`config.mk`:
```
export PLATFORM = asap7
export DESIGN_NAME = rv64g_l2_dir_ctrl
export DESIGN_NICKNAME = d
export VERILOG_FILES = /design/src/rtl/rv64g_l2_pkg.sv /design/src/rtl/rv64g_l2_dir_next_state.sv /design/src/rtl/rv64g_l2_dir_ctrl.sv
export SDC_FILE = /design/constraint.sdc
export NUM_CORES = 1
export LEC_CHECK = 0
export ABC_AREA = 1
export BUFFER_PORTS_ARGS = -buffer_cell BUFx3_ASAP7_75t_R
export CAP_MARGIN = 20
export CORE_MARGIN = 1
export CORE_UTILIZATION = 55
export CORNER = BC
export CTS_CLUSTER_SIZE = 12
export DETAILED_ROUTE_END_ITERATION = 7
export GPL_ROUTABILITY_DRIVEN = 0
export HOLD_SLACK_MARGIN = 15.0
export PLACE_DENSITY = 0.94
export SYNTH_ARGS = -nofsm -noshare
export SYNTH_HDL_FRONTEND = slang
export SYNTH_SLANG_ARGS = --single-unit
```
`constraint.sdc`:
```
# times in ps, capacitances in fF
create_clock -name clk -period 435 [get_ports clk]
set_input_delay 21.75 -clock clk [delete_from_list [all_inputs] [get_ports clk]]
set_output_delay 21.75 -clock clk [all_outputs]
set_load 5 [all_outputs]
```
`src/rtl/rv64g_l2_pkg.sv`:
```
//==============================================================================
// rv64g_l2_pkg -- shared opcodes, FSM states and directory entry layout
// Rev 1.0
//==============================================================================
`default_nettype none

package rv64g_l2_pkg;

  localparam int unsigned L2_CORES = 4;
  localparam int unsigned L2_CID_W = $clog2(L2_CORES);

  typedef enum logic [2:0] {
    OP_ACQ_B     = 3'd0,
    OP_ACQ_T     = 3'd1,
    OP_REL_CLEAN = 3'd2,
    OP_REL_DIRTY = 3'd3,
    OP_EVICT     = 3'd4
  } l2_op_e;

  typedef enum logic [2:0] {
    ST_IDLE   = 3'd0,
    ST_LOOKUP = 3'd1,
    ST_PROBE  = 3'd2,
    ST_PWAIT  = 3'd3,
    ST_WRITE  = 3'd4,
    ST_RESP   = 3'd5
  } dir_state_e;

  typedef struct packed {
    logic                dirty;
    logic [L2_CID_W-1:0] owner_id;
    logic                owner_valid;
    logic [L2_CORES-1:0] sharers;
    logic                valid;
  } dir_entry_t;

  function automatic logic [L2_CORES-1:0] core_onehot(input logic [L2_CID_W-1:0] c);
    logic [L2_CORES-1:0] v;
    v    = '0;
    v[c] = 1'b1;
    return v;
  endfunction

endpackage

`default_nettype wire

```
`src/rtl/rv64g_l2_dir_next_state.sv`:
```
//==============================================================================
// rv64g_l2_dir_next_state -- combinational coherence transition for one entry
// Rev 1.0
//==============================================================================
`default_nettype none

module rv64g_l2_dir_next_state
  import rv64g_l2_pkg::*;
(
  input  logic [2:0]          op_i,
  input  logic [L2_CID_W-1:0] core_i,
  input  dir_entry_t          entry_i,
  output dir_entry_t          entry_o,
  output logic [L2_CORES-1:0] mask_o,
  output logic                to_n_o,
  output logic                write_o,
  output logic                grant_t_o,
  output logic                err_o,
  output logic                rel_dirty_o
);

  logic [L2_CORES-1:0] core_bit;
  logic [L2_CORES-1:0] owner_bit;
  logic                own_is_core;

  always_comb begin
    core_bit    = core_onehot(core_i);
    owner_bit   = entry_i.owner_valid ? core_onehot(entry_i.owner_id) : '0;
    own_is_core = entry_i.valid && entry_i.owner_valid && (entry_i.owner_id == core_i);

    entry_o     = '0;
    mask_o      = '0;
    to_n_o      = 1'b0;
    write_o     = 1'b0;
    grant_t_o   = 1'b0;
    err_o       = 1'b0;
    rel_dirty_o = 1'b0;

    case (op_i)
      OP_ACQ_B: begin
        if (!entry_i.valid) begin
          entry_o.valid   = 1'b1;
          entry_o.sharers = core_bit;
          write_o         = 1'b1;
        end else if (!entry_i.owner_valid) begin
          entry_o.valid   = 1'b1;
          entry_o.sharers = entry_i.sharers | core_bit;
          write_o         = 1'b1;
        end else if (own_is_core) begin
          grant_t_o = 1'b1;
        end else begin
          // Remote owner is downgraded to a sharer alongside the requester
          mask_o          = owner_bit;
          entry_o.valid   = 1'b1;
          entry_o.sharers = owner_bit | core_bit;
          write_o         = 1'b1;
        end
      end
      OP_ACQ_T: begin
        if (entry_i.valid) begin
          mask_o = (entry_i.sharers | owner_bit) & ~core_bit;
        end
        to_n_o              = 1'b1;
        entry_o.valid       = 1'b1;
        entry_o.owner_valid = 1'b1;
        entry_o.owner_id    = core_i;
        entry_o.dirty       = 1'b1;
        write_o             = 1'b1;
        grant_t_o           = 1'b1;
      end
      OP_REL_CLEAN, OP_REL_DIRTY: begin
        rel_dirty_o = (op_i == OP_REL_DIRTY);
        if (own_is_core) begin
          entry_o.valid = 1'b1;
          write_o       = 1'b1;
        end else if (entry_i.valid && |(entry_i.sharers & core_bit)) begin
          entry_o         = entry_i;
          entry_o.sharers = entry_i.sharers & ~core_bit;
          write_o         = 1'b1;
        end else if (entry_i.valid) begin
          entry_o = entry_i;
          write_o = 1'b1;
          err_o   = 1'b1;
        end else begin
          err_o = 1'b1;
        end
      end
      OP_EVICT: begin
        if (entry_i.valid) begin
          mask_o = (entry_i.sharers | owner_bit) & ~core_bit;
        end
        to_n_o  = 1'b1;
        write_o = 1'b1;
      end
      default: begin
        err_o = 1'b1;
      end
    endcase
  end

endmodule

`default_nettype wire

```
`src/rtl/rv64g_l2_dir_ctrl.sv`:
```
//==============================================================================
// rv64g_l2_dir_ctrl -- L2 directory read-modify-write engine, one request in flight
// Rev 1.0 | optional: RV64G_L2_DIR_CTRL_STATS_EN adds stat_* counters
//==============================================================================
`default_nettype none

module rv64g_l2_dir_ctrl
  import rv64g_l2_pkg::*;
#(
  parameter  int unsigned SETS  = 256,
  parameter  int unsigned WAYS  = 16,
  parameter  int unsigned CORES = L2_CORES,
  localparam int unsigned SET_W = $clog2(SETS),
  localparam int unsigned WAY_W = $clog2(WAYS),
  localparam int unsigned CID_W = $clog2(CORES)
) (
  input  logic                   clk,
  input  logic                   rst_n,
  input  logic                   req_valid_i,
  output logic                   req_ready_o,
  input  logic [2:0]             req_op_i,
  input  logic [SET_W-1:0]       req_set_i,
  input  logic [WAY_W-1:0]       req_way_i,
  input  logic [CID_W-1:0]       req_core_i,
  output logic [SET_W-1:0]       dir_rd_set_o,
  input  logic [WAYS-1:0]        dir_rd_valid_i,
  input  logic [WAYS*CORES-1:0]  dir_rd_sharers_i,
  input  logic [WAYS-1:0]        dir_rd_owner_valid_i,
  input  logic [WAYS*CID_W-1:0]  dir_rd_owner_id_i,
  input  logic [WAYS-1:0]        dir_rd_dirty_i,
  output logic                   dir_we_o,
  output logic [SET_W-1:0]       dir_wr_set_o,
  output logic [WAY_W-1:0]       dir_wr_way_o,
  output logic                   dir_wr_valid_o,
  output logic [CORES-1:0]       dir_wr_sharers_o,
  output logic                   dir_wr_owner_valid_o,
  output logic [CID_W-1:0]       dir_wr_owner_id_o,
  output logic                   dir_wr_dirty_o,
  output logic                   probe_valid_o,
  input  logic                   probe_ready_i,
  output logic [CORES-1:0]       probe_mask_o,
  output logic                   probe_to_n_o,
  input  logic                   probe_done_i,
  input  logic                   probe_dirty_i,
  output logic                   resp_valid_o,
  input  logic                   resp_ready_i,
  output logic                   resp_grant_t_o,
  output logic                   resp_dirty_o,
  output logic                   resp_err_o
`ifdef RV64G_L2_DIR_CTRL_STATS_EN
  ,
  output logic [31:0]            stat_acq_o,
  output logic [31:0]            stat_probe_o,
  output logic [31:0]            stat_evict_o
`endif
);

  dir_state_e       state_q, state_d;
  logic [2:0]       op_q, op_d;
  logic [SET_W-1:0] set_q, set_d;
  logic [WAY_W-1:0] way_q, way_d;
  logic [CID_W-1:0] core_q, core_d;
  dir_entry_t       entry_q, entry_d;
  logic [CORES-1:0] mask_q, mask_d;
  logic             to_n_q, to_n_d;
  logic             grant_q, grant_d;
  logic             err_q, err_d;
  logic             rdirty_q, rdirty_d;
  logic             pdirty_en_q, pdirty_en_d;

  dir_entry_t          rd_entry;
  dir_entry_t          ns_entry;
  logic [L2_CORES-1:0] ns_mask;
  logic                ns_to_n, ns_write, ns_grant, ns_err, ns_rel_dirty;

  always_comb begin
    rd_entry             = '0;
    rd_entry.valid       = dir_rd_valid_i[way_q];
    rd_entry.sharers     = dir_rd_sharers_i[way_q*CORES +: CORES];
    rd_entry.owner_valid = dir_rd_owner_valid_i[way_q];
    rd_entry.owner_id    = dir_rd_owner_id_i[way_q*CID_W +: CID_W];
    rd_entry.dirty       = dir_rd_dirty_i[way_q];
  end

  rv64g_l2_dir_next_state u_next (
    .op_i        (op_q),
    .core_i      (core_q),
    .entry_i     (rd_entry),
    .entry_o     (ns_entry),
    .mask_o      (ns_mask),
    .to_n_o      (ns_to_n),
    .write_o     (ns_write),
    .grant_t_o   (ns_grant),
    .err_o       (ns_err),
    .rel_dirty_o (ns_rel_dirty)
  );

  always_ff @(posedge clk or negedge rst_n) begin
    if (!rst_n) begin
      state_q     <= ST_IDLE;
      op_q        <= '0;
      set_q       <= '0;
      way_q       <= '0;
      core_q      <= '0;
      entry_q     <= '0;
      mask_q      <= '0;
      to_n_q      <= 1'b0;
      grant_q     <= 1'b0;
      err_q       <= 1'b0;
      rdirty_q    <= 1'b0;
      pdirty_en_q <= 1'b0;
    end else begin
      state_q     <= state_d;
      op_q        <= op_d;
      set_q       <= set_d;
      way_q       <= way_d;
      core_q      <= core_d;
      entry_q     <= entry_d;
      mask_q      <= mask_d;
      to_n_q      <= to_n_d;
      grant_q     <= grant_d;
      err_q       <= err_d;
      rdirty_q    <= rdirty_d;
      pdirty_en_q <= pdirty_en_d;
    end
  end

  always_comb begin
    state_d     = state_q;
    op_d        = op_q;
    set_d       = set_q;
    way_d       = way_q;
    core_d      = core_q;
    entry_d     = entry_q;
    mask_d      = mask_q;
    to_n_d      = to_n_q;
    grant_d     = grant_q;
    err_d       = err_q;
    rdirty_d    = rdirty_q;
    pdirty_en_d = pdirty_en_q;

    req_ready_o          = 1'b0;
    dir_rd_set_o         = '0;
    dir_we_o             = 1'b0;
    dir_wr_set_o         = '0;
    dir_wr_way_o         = '0;
    dir_wr_valid_o       = 1'b0;
    dir_wr_sharers_o     = '0;
    dir_wr_owner_valid_o = 1'b0;
    dir_wr_owner_id_o    = '0;
    dir_wr_dirty_o       = 1'b0;
    probe_valid_o        = 1'b0;
    probe_mask_o         = '0;
    probe_to_n_o         = 1'b0;
    resp_valid_o         = 1'b0;
    resp_grant_t_o       = 1'b0;
    resp_dirty_o         = 1'b0;
    resp_err_o           = 1'b0;

    unique case (state_q)
      ST_IDLE: begin
        // Ready drops immediately with reset so every output reads 0 while held
        req_ready_o = rst_n;
        if (req_valid_i) begin
          op_d    = req_op_i;
          set_d   = req_set_i;
          way_d   = req_way_i;
          core_d  = req_core_i;
          state_d = ST_LOOKUP;
        end
      end
      ST_LOOKUP: begin
        dir_rd_set_o = set_q;
        entry_d      = ns_entry;
        mask_d       = ns_mask;
        to_n_d       = ns_to_n;
        grant_d      = ns_grant;
        err_d        = ns_err;
        rdirty_d     = ns_rel_dirty;
        // Evict only reports probe data as dirty when the line was already dirty
        pdirty_en_d  = (op_q != OP_EVICT) || rd_entry.dirty;
        if (ns_mask != '0)  state_d = ST_PROBE;
        else if (ns_write)  state_d = ST_WRITE;
        else                state_d = ST_RESP;
      end
      ST_PROBE: begin
        probe_valid_o = 1'b1;
        probe_mask_o  = mask_q;
        probe_to_n_o  = to_n_q;
        if (probe_ready_i) state_d = ST_PWAIT;
      end
      ST_PWAIT: begin
        if (probe_done_i) begin
          rdirty_d = rdirty_q | (probe_dirty_i & pdirty_en_q);
          state_d  = ST_WRITE;
        end
      end
      ST_WRITE: begin
        dir_we_o             = 1'b1;
        dir_wr_set_o         = set_q;
        dir_wr_way_o         = way_q;
        dir_wr_valid_o       = entry_q.valid;
        dir_wr_sharers_o     = entry_q.sharers;
        dir_wr_owner_valid_o = entry_q.owner_valid;
        dir_wr_owner_id_o    = entry_q.owner_id;
        dir_wr_dirty_o       = entry_q.dirty;
        state_d              = ST_RESP;
      end
      ST_RESP: begin
        resp_valid_o   = 1'b1;
        resp_grant_t_o = grant_q;
        resp_dirty_o   = rdirty_q;
        resp_err_o     = err_q;
        if (resp_ready_i) state_d = ST_IDLE;
      end
      default: begin
        state_d = ST_IDLE;
      end
    endcase
  end

`ifdef RV64G_L2_DIR_CTRL_STATS_EN
  logic [31:0] stat_acq_q, stat_probe_q, stat_evict_q;
  logic        req_fire;

  assign req_fire = req_valid_i && req_ready_o;

  always_ff @(posedge clk or negedge rst_n) begin
    if (!rst_n) begin
      stat_acq_q   <= '0;
      stat_probe_q <= '0;
      stat_evict_q <= '0;
    end else begin
      if (req_fire && ((req_op_i == OP_ACQ_B) || (req_op_i == OP_ACQ_T)))
        stat_acq_q <= stat_acq_q + 32'd1;
      if (probe_valid_o && probe_ready_i)
        stat_probe_q <= stat_probe_q + 32'd1;
      if (req_fire && (req_op_i == OP_EVICT))
        stat_evict_q <= stat_evict_q + 32'd1;
    end
  end

  assign stat_acq_o   = stat_acq_q;
  assign stat_probe_o = stat_probe_q;
  assign stat_evict_o = stat_evict_q;
`endif

endmodule

`default_nettype wire

```
* Word-level counts from Yosys, hierarchy flattened
Index checks and enable logic that the tools add are counted.
Word-level totals: output and inout port bits 41, input port bits 168, register bits after elaboration 38
Operators by class: reductions and logical operators 17, $lt $le $gt $ge 5, muxes and demuxes 68, shifts and indexed selects 2, bitwise operators 9, equality and inequality tests 15
Operators with widths (count):
- 64-bit by 7-bit indexed part select with 4-bit output | 1
- 1-bit two-way mux | 32
- 4-bit two-way mux | 8
- 32-bit by 6-bit indexed part select with 2-bit output | 1
- 8-bit two-way mux | 3
- 4-bit one-hot mux with 2 select lines | 3
- 9-bit two-way mux | 2
- 3-bit one-hot mux with 6 select lines | 1
- 3-bit two-way mux | 5
- 5-bit two-way mux | 3
- 4-bit bitwise AND | 3
- 1-bit binary-select mux with 4-bit select | 3
- 3-bit by 2-bit equality test with 1-bit output (second input constant) | 4
- 4-bit bitwise OR | 3
- 3-bit equality test (second input constant) | 3
- 2-bit inequality test (second input constant) | 4
- 3-bit by 1-bit equality test with 1-bit output (second input constant) | 2
- 3-bit zero test | 2
- 2-bit by 3-bit < comparator with 1-bit output (second input constant) | 2
- 1-bit one-hot mux with 2 select lines | 3
- 1-bit one-hot mux with 3 select lines | 2
- 1-bit logical AND | 5
- 4-bit by 5-bit < comparator with 1-bit output (second input constant) | 1
- 1-bit demux with 2-bit select | 2
- other kinds (15) | 18

* Logic depth before layout (Yosys ltp)
Gate-level depths: netlist (run 1).
depth after elaboration 13, gate-level depth with buffers 16, depth with buffers taken out 14

* Modules after synthesis
A second synthesis (run 1) with hierarchy kept.
Unflattened totals: cell total of the unflattened synthesis 548, area, all modules 63.248 sq um
Modules (own cells, without submodules):
- rv64g_l2_dir_ctrl | times used 1, area an instance 54.413 sq um, cells each 453
- rv64g_l2_dir_next_state | times used 1, area an instance 8.835 sq um, cells each 95

* Worst setup path before layout (run 1)
No wires, ideal clock.
kind register to register, start point register way_q[0], end point register entry_q[2] (netlist bit), path slack 166.7 ps, data arrival time 253.2 ps, path buffers 2, library setup time 15.1 ps, cell stages (with the launch flop) 16, data required time 419.9 ps, cells stage by stage DFFASRHQNx1 -> BUFx12f -> BUFx12f -> OAI21x1 -> AOI21x1 -> OAI21x1 -> NOR2x1 -> NOR2x2 -> NOR2x2 -> OAI21x1 -> NOR2x2 -> INVx3 -> AND2x4 -> AND3x1 -> NOR2x1 -> AOI21x1
Between the ends: word-level cells in the longest chain between the ends 11
Ends and longest elaborated chain:
- from (decl) | line rv64g_l2_dir_ctrl.sv:61 | logic [WAY_W-1:0] way_q, way_d;
- from (signal assigned) | line rv64g_l2_dir_ctrl.sv:116 | way_q <= way_d;
- 32-bit by 6-bit indexed part select with 2-bit output | line rv64g_l2_dir_ctrl.sv:81 | rd_entry.owner_id = dir_rd_owner_id_i[way_q*CID_W +: CID_W];
- 2-bit by 3-bit < comparator with 1-bit output (not written as such) / 2-bit by 1-bit >= comparator with 1-bit output (equally long branches) | line rv64g_l2_pkg.sv:40 | v[c] = 1'b1;
- 1-bit logical AND (not written as such) | line rv64g_l2_pkg.sv:40
- 1-bit two-way mux (not written as such) | line rv64g_l2_pkg.sv:40
- 1-bit demux with 2-bit select | line rv64g_l2_pkg.sv:40
- 4-bit two-way mux | line rv64g_l2_dir_next_state.sv:28 | owner_bit = entry_i.owner_valid ? core_onehot(entry_i.owner_id) : '0;
- 4-bit bitwise OR | line rv64g_l2_dir_next_state.sv:55 | entry_o.sharers = owner_bit | core_bit;
- 5-bit two-way mux | line rv64g_l2_dir_next_state.sv:49 | end else if (own_is_core) begin
- 5-bit two-way mux | line rv64g_l2_dir_next_state.sv:45 | end else if (!entry_i.owner_valid) begin
- 5-bit two-way mux | line rv64g_l2_dir_next_state.sv:41 | if (!entry_i.valid) begin
- 4-bit one-hot mux with 2 select lines * | line rv64g_l2_dir_next_state.sv:39 | case (op_i)
- to (signal assigned) | line rv64g_l2_dir_ctrl.sv:118 | entry_q <= entry_d;
- to (decl) | line rv64g_l2_dir_ctrl.sv:63 | dir_entry_t entry_q, entry_d;
Mark *: on every way between the ends. The rest lies on a longest branch, timed or not. The select of a mux whose other input is x is not followed. A chain may end at the register's enable or synchronous reset.

* Worst setup path after layout (run 1)
Same ends and word-level chain as after synthesis.

==> results of run 1 <==
==> cell families after synthesis <==
family          count (synthesis)  share of synthesized area
simple gates                  187                      0.248
flops                          38                      0.213
other cells                     1                   0.000646
compound gates                256                      0.414
xor+xnor                        1                    0.00259
buf+inv                       119                      0.121
==> state kept, by name, indices dropped and copies added, names as in the netlist <==
| name | count |
|---|---|
| core_q | 2 |
| entry_q | 9 |
| err_q | 1 |
| grant_q | 1 |
| mask_q | 4 |
| op_q | 3 |
| pdirty_en_q | 1 |
| rdirty_q | 1 |
| set_q | 8 |
| state_q | 3 |
| to_n_q | 1 |
| way_q | 4 |
==> metal layers <==
layer  vias up  wire length, µm
M6           0                0
M4         140              267
M3         559              961
M7           -                0
M1        2523                -
M2        3321              548
M5           0              129
==> cell usage after synthesis (all sizes together), types with 2 or more instances <==
cell type | n | area [µm²]
OAI22 | 2 | 0.292
INV | 72 | 3.32
NOR2 | 77 | 6.97
AND2 | 16 | 1.46
OAI21 | 92 | 10.7
AND3 | 59 | 5.16
BUF | 47 | 4.90
DFFASRHQN | 38 | 14.4
AO22 | 2 | 0.262
OA21 | 70 | 7.14
AO21 | 46 | 4.02
AO32 | 2 | 0.233
AOI22 | 8 | 1.17
NAND2 | 28 | 2.45
OR2 | 4 | 0.350
AOI21 | 31 | 3.62
==> final cells by class <==
cell class	instances	area [µm²]	share of cell area
tie cells	38	1.66	0.0184
clock inverters	3	0.248	0.00274
clock buffers	5	0.510	0.00564
flip-flops and latches	38	14.4	0.159
inverters	72	3.32	0.0367
well taps	80	2.33	0.0258
multi-input cells	444	45.0	0.497
repair buffers	272	23.1	0.255
==> critical path, stage by stage, from the launching register on <==
cell and delay [ps]:
DFFASRHQNx1 51, BUFx6f 25, AND2x2 51, AO21x1 19, AOI21x1 13, NOR2x1 15, NOR2x2 12, XOR2x1 23
NOR2x2 21, INVx3 12, AND2x4 20, AND3x1 20, NOR2x1 9, AOI21x1 10
==> per-stage QoR <==
| stage | setup slack, ps | instance area (µm²) | instances | power, mW |
|---|---|---|---|---|
| 5_1_grt | 55.5 | 90.6 | 952 | 1.93 |
| 4_1_cts | 103 | 90.6 | 952 | 1.84 |
| 6_report | 37.2 | 90.6 | 952 | 1.87 |
| 3_3_place_gp | 112 | 85.6 | 886 | 1.72 |
| 2_1_floorplan | 167 | 69.3 | 639 | 1.59 |
| 3_5_place_dp | 108 | 85.6 | 886 | 1.74 |
==> power breakdown <==
group	internal (mW)	total [mW]	leakage, nW	switching (mW)
clock network	0.0320	0.0827	0.560	0.0507
registers	0.216	0.281	4.33	0.0648
logic	0.612	1.50	47.0	0.891
total	0.860	1.87	51.9	1.01
==> what timing repair did <==
action,CTS,global route
hold buffers,58,0
hold endpoints to repair,57,0
gates resized for setup,0,0
setup endpoints to repair,0,0
==> worst max path at each step <==
stage	cells after the start	to	slack, ps
6_report	13	entry_q[2]$_DFFE_PN0P_	37
5_1_grt	13	entry_q[2]$_DFFE_PN0P_	56
4_1_cts	13	entry_q[2]$_DFFE_PN0P_	103
3_5_place_dp	13	entry_q[2]$_DFFE_PN0P_	108
3_3_place_gp	13	entry_q[2]$_DFFE_PN0P_	112
2_1_floorplan	15	entry_q[2]$_DFFE_PN0P_	167
==> reports/qor.yml, run 1 <==
gr-usage-m2: 0.278
fp.dieW_um: 13.1
r2r-end: "entry_q[2]$_DFFE_PN0P_"
crit_path_end_kind: "register"
cp.arrival_ps: 426
layout_commonest_cell: "BUFx3"
relSlewSlack: 0.186
use_m3: 0.282
wire_per_inst_um: 2.00
cts-htree-levels: 2
hp-start: "probe_ready_i"
drive_above_1_share: 0.438
finalWorstPathRequiredPeriod_ps: 398
worstPathMaxFanout: 82
wirelength_mm: 1.91
fin_skew_ps: 3.28
grt.busiest_layer: "M3"
antennaDiodeCount: 0
r2r-start: "way_q[0]$_DFFE_PN0P_"
synth-seq-cells: 38
rrSetupSlack_ps: 37
grt_pass1_vias: 6470
initial_core_util: 0.569
cp-start-kind: "register"
core-area_um2: 119
vias: 6543
ioPinCount: 209
clk_pin_slew_worst_paths_ps: 20
cts_tree: "built"
dieArea_um2: 171
yosysUniqueCellTypes: 33
viasPerCell: 6.87
synth_area_per_cell_um2: 0.112
final-max-slew-violation-count: 0
cts_made_buffers: 5
leakagePower_nw: 51.9
dr.pass1.iters: 3
insertion_delay_ps: 43
syn_inst: 602
final_core_util: 0.761
area_delta_synth_final_pct: 33.8
fill_cells: 558
drtIter0Drc: 100
nets: 1039
finalSetupTns_ps: 0
r2r_cells: 13
fmax_mhz: 2510
grt_use_total: 0.137
setup_violations: 0
clockRootBuffer: "BUFx4"
antenna_left: 0
m4_usage: 0.0628
cts_buffer_depth: 2
std_cell_rows: 40
crit_path_start: "way_q[0]$_DFFE_PN0P_"
seq_area_frac_synth: 0.213
ys_warn_count: 1
grt-ovfl-total: 0
crit_required_ps: 463
post-route-period-util: 0.915
grt_pass1_wl_mm: 3.04
route.detailed.drc: 0
rsz0062_at_grt: "false"
ir_drop_mv: 11.7
port_buffers: 208
tightest_slew_ps: 261
whs_path_depth: 5
hold_class: "input pin to register"
hold_end: "state_q[2]$_DFFE_PN0P_"
ys.flop_type: "DFFASRHQNx1"
max-cap-violations: 0
hold_viol: 0
path_class: "register to register"
mostFrequentLayoutCells: "212 x BUFx3, 92 x OAI21x1, 73 x NOR2x1"
grt_max_degree: 83
synthArstFlopShare: 1.00
holdWs_ps: 16.0
cts_setup_buffers: 0
power_density_mw_per_mm2: 20600
status: "finished, final reports clean"
syn_area_um2: 67.7
chipHeight_um: 13.1
hpwl_mm: 1.50
cts.sinks: 38
Power figures use the tool's default switching activity.
==> run 2, diff against run 1 <==
--- a/config.mk
+++ b/config.mk
@@ -6,16 +6,15 @@
 export NUM_CORES = 1
 export LEC_CHECK = 0
 export ABC_AREA = 1
-export BUFFER_PORTS_ARGS = -buffer_cell BUFx3_ASAP7_75t_R
 export CAP_MARGIN = 20
-export CORE_MARGIN = 1
-export CORE_UTILIZATION = 55
+export CORE_UTILIZATION = 70
 export CORNER = BC
 export CTS_CLUSTER_SIZE = 12
 export DETAILED_ROUTE_END_ITERATION = 7
+export DONT_BUFFER_PORTS = 1
 export GPL_ROUTABILITY_DRIVEN = 0
 export HOLD_SLACK_MARGIN = 15.0
-export PLACE_DENSITY = 0.94
+export PLACE_DENSITY = 0.95
 export SYNTH_ARGS = -nofsm -noshare
 export SYNTH_HDL_FRONTEND = slang
 export SYNTH_SLANG_ARGS = --single-unit
==> reports/qor.yml, run 2 (same netlist as run 1, synthesis figures left out) <==
nets: 836
port_buffers: 0
clockRootBuffer: "BUFx2"
path_class: "register to register"
grt_use_total: 0.147
cts_tree: "built"
r2r_cells: 14
viasPerCell: 7.87
mostFrequentLayoutCells: "92 x OAI21x1, 73 x NOR2x1, 72 x BUFx2"
finalSetupTns_ps: 0
fp.dieW_um: 11.8
ir_drop_mv: 8.91
wire_per_inst_um: 2.31
grt-ovfl-total: 0
whs_path_depth: 6
cts_buffer_depth: 2
final-max-slew-violation-count: 0
dr.pass1.iters: 4
cp-start-kind: "register"
largest_reg_flops: 9
clk_pin_slew_worst_paths_ps: 27
postCtsResizedCells: 0
antennaDiodeCount: 0
layout_commonest_cell: "OAI21x1"
holdWs_ps: 14.2
top_register: "entry_q"
relSlewSlack: 0.465
grt_max_degree: 83
area_delta_synth_final_pct: 6.89
finalWorstPathRequiredPeriod_ps: 339
drive_above_1_share: 0.268
layout.cells.non_filler: 741
fin_skew_ps: 4.58
wl_m4_um: 278
fmax_mhz: 2950
ioPinCount: 209
worstPathMaxFanout: 82
insertion_delay_ps: 42
tightest_slew_ps: 171
hold_class: "input pin to register"
drtIter0Drc: 107
cts.sinks: 38
vias: 5832
power_density_mw_per_mm2: 24500
cts-htree-levels: 2
initial_core_util: 0.712
cp.arrival_ps: 369
max-cap-violations: 0
route.detailed.drc: 0
dp_cells: 668
status: "finished, final reports clean"
m3_length_um: 810
final_core_util: 0.762
std_cell_rows: 36
grt_pass1_wl_mm: 2.66
core-area_um2: 95.0
hpwl_mm: 1.29
wirelength_mm: 1.71
crit_path_end_kind: "register"
rrSetupSlack_ps: 96
highest_layer: "M7"
rsz0062_at_grt: "false"
wl_m2_um: 463
crit_required_ps: 465
post-route-period-util: 0.779
antenna_left: 0
dieArea_um2: 140
leakagePower_nw: 37.3
top_regs: "entry_q (9), set_q (8)"
cts_made_buffers: 5
grt_pass1_vias: 5645
setup_violations: 0
hold_viol: 0
chipHeight_um: 11.8
run 2: cell types whose count changed in the layout (fill, tap and decap cells not counted), sizes merged:
cell	previous run	this run
INV	75	73
BUF	277	76
run 2: area by class of cell:
cell class	instances	area (µm²)
Fill cell	408	22.7
Tap cell	72	2.10
Multi-Input combinational cell	444	45.0
Timing Repair Buffer	69	5.26
Clock buffer	7	0.510
Sequential cell	38	14.4
Clock inverter	1	0.0729
Tie cell	38	1.66
Inverter	72	3.32
run 2: power by group:
| part | switching, mW | internal (mW) | total, mW |
|---|---|---|---|
| Clock | 0.0478 | 0.0227 | 0.0705 |
| Sequential | 0.0675 | 0.216 | 0.283 |
| Combinational | 0.873 | 0.545 | 1.42 |
run 2: repair_timing:
action / 4_1_cts / 5_1_grt
hold buffers: 62 / 3
setup buffers: 0 / 0
endpoints found under the hold margin: 59 / 4
run 2: worst max-delay path, stage by stage (launching register included):
cell         delay (ps)
DFFASRHQNx1          52
BUFx6f               34
NAND2x1              32
AOI21x1              13
OAI21x1              14
NOR2x1               11
NOR2x1               20
NOR2x2               16
OAI21x1              13
NOR2x2               19
INVx3                12
AND2x4               20
AND3x1               20
NOR2x1                9
AOI21x1              10
run 2: worst paths after layout:
kind | to | from
min in group asynchronous | state_q[0]$_DFFE_PN0P_ | rst_n
hold / removal | entry_q[6]$_DFFE_PN0P_ | dir_rd_owner_id_i[30]
setup / recovery | entry_q[2]$_DFFE_PN0P_ | way_q[0]$_DFFE_PN0P_
hold reg to reg | pdirty_en_q$_DFFE_PN0P_ | pdirty_en_q$_DFFE_PN0P_
setup reg to reg | entry_q[2]$_DFFE_PN0P_ | way_q[0]$_DFFE_PN0P_
max in group asynchronous | core_q[0]$_DFFE_PN0P_ | rst_n
run 2: per-layer routing:
metal / vias to the layer above / global-route usage
M7: - / 0.00459
M6: 2 / 0.000457
M5: 4 / 0.0732
M4: 151 / 0.0660
M3: 638 / 0.295
M2: 2919 / 0.285
M1: 2118 / -
run 2: per-stage QoR:
step	power, mW	instance area (µm²)	setup WS (ps)
CTS	1.74	72.1	106
floorplan	1.59	69.3	167
global placement	1.59	67.0	114
global route	1.82	72.3	88.1
detailed placement	1.62	67.0	108
finish	1.77	72.3	96.1
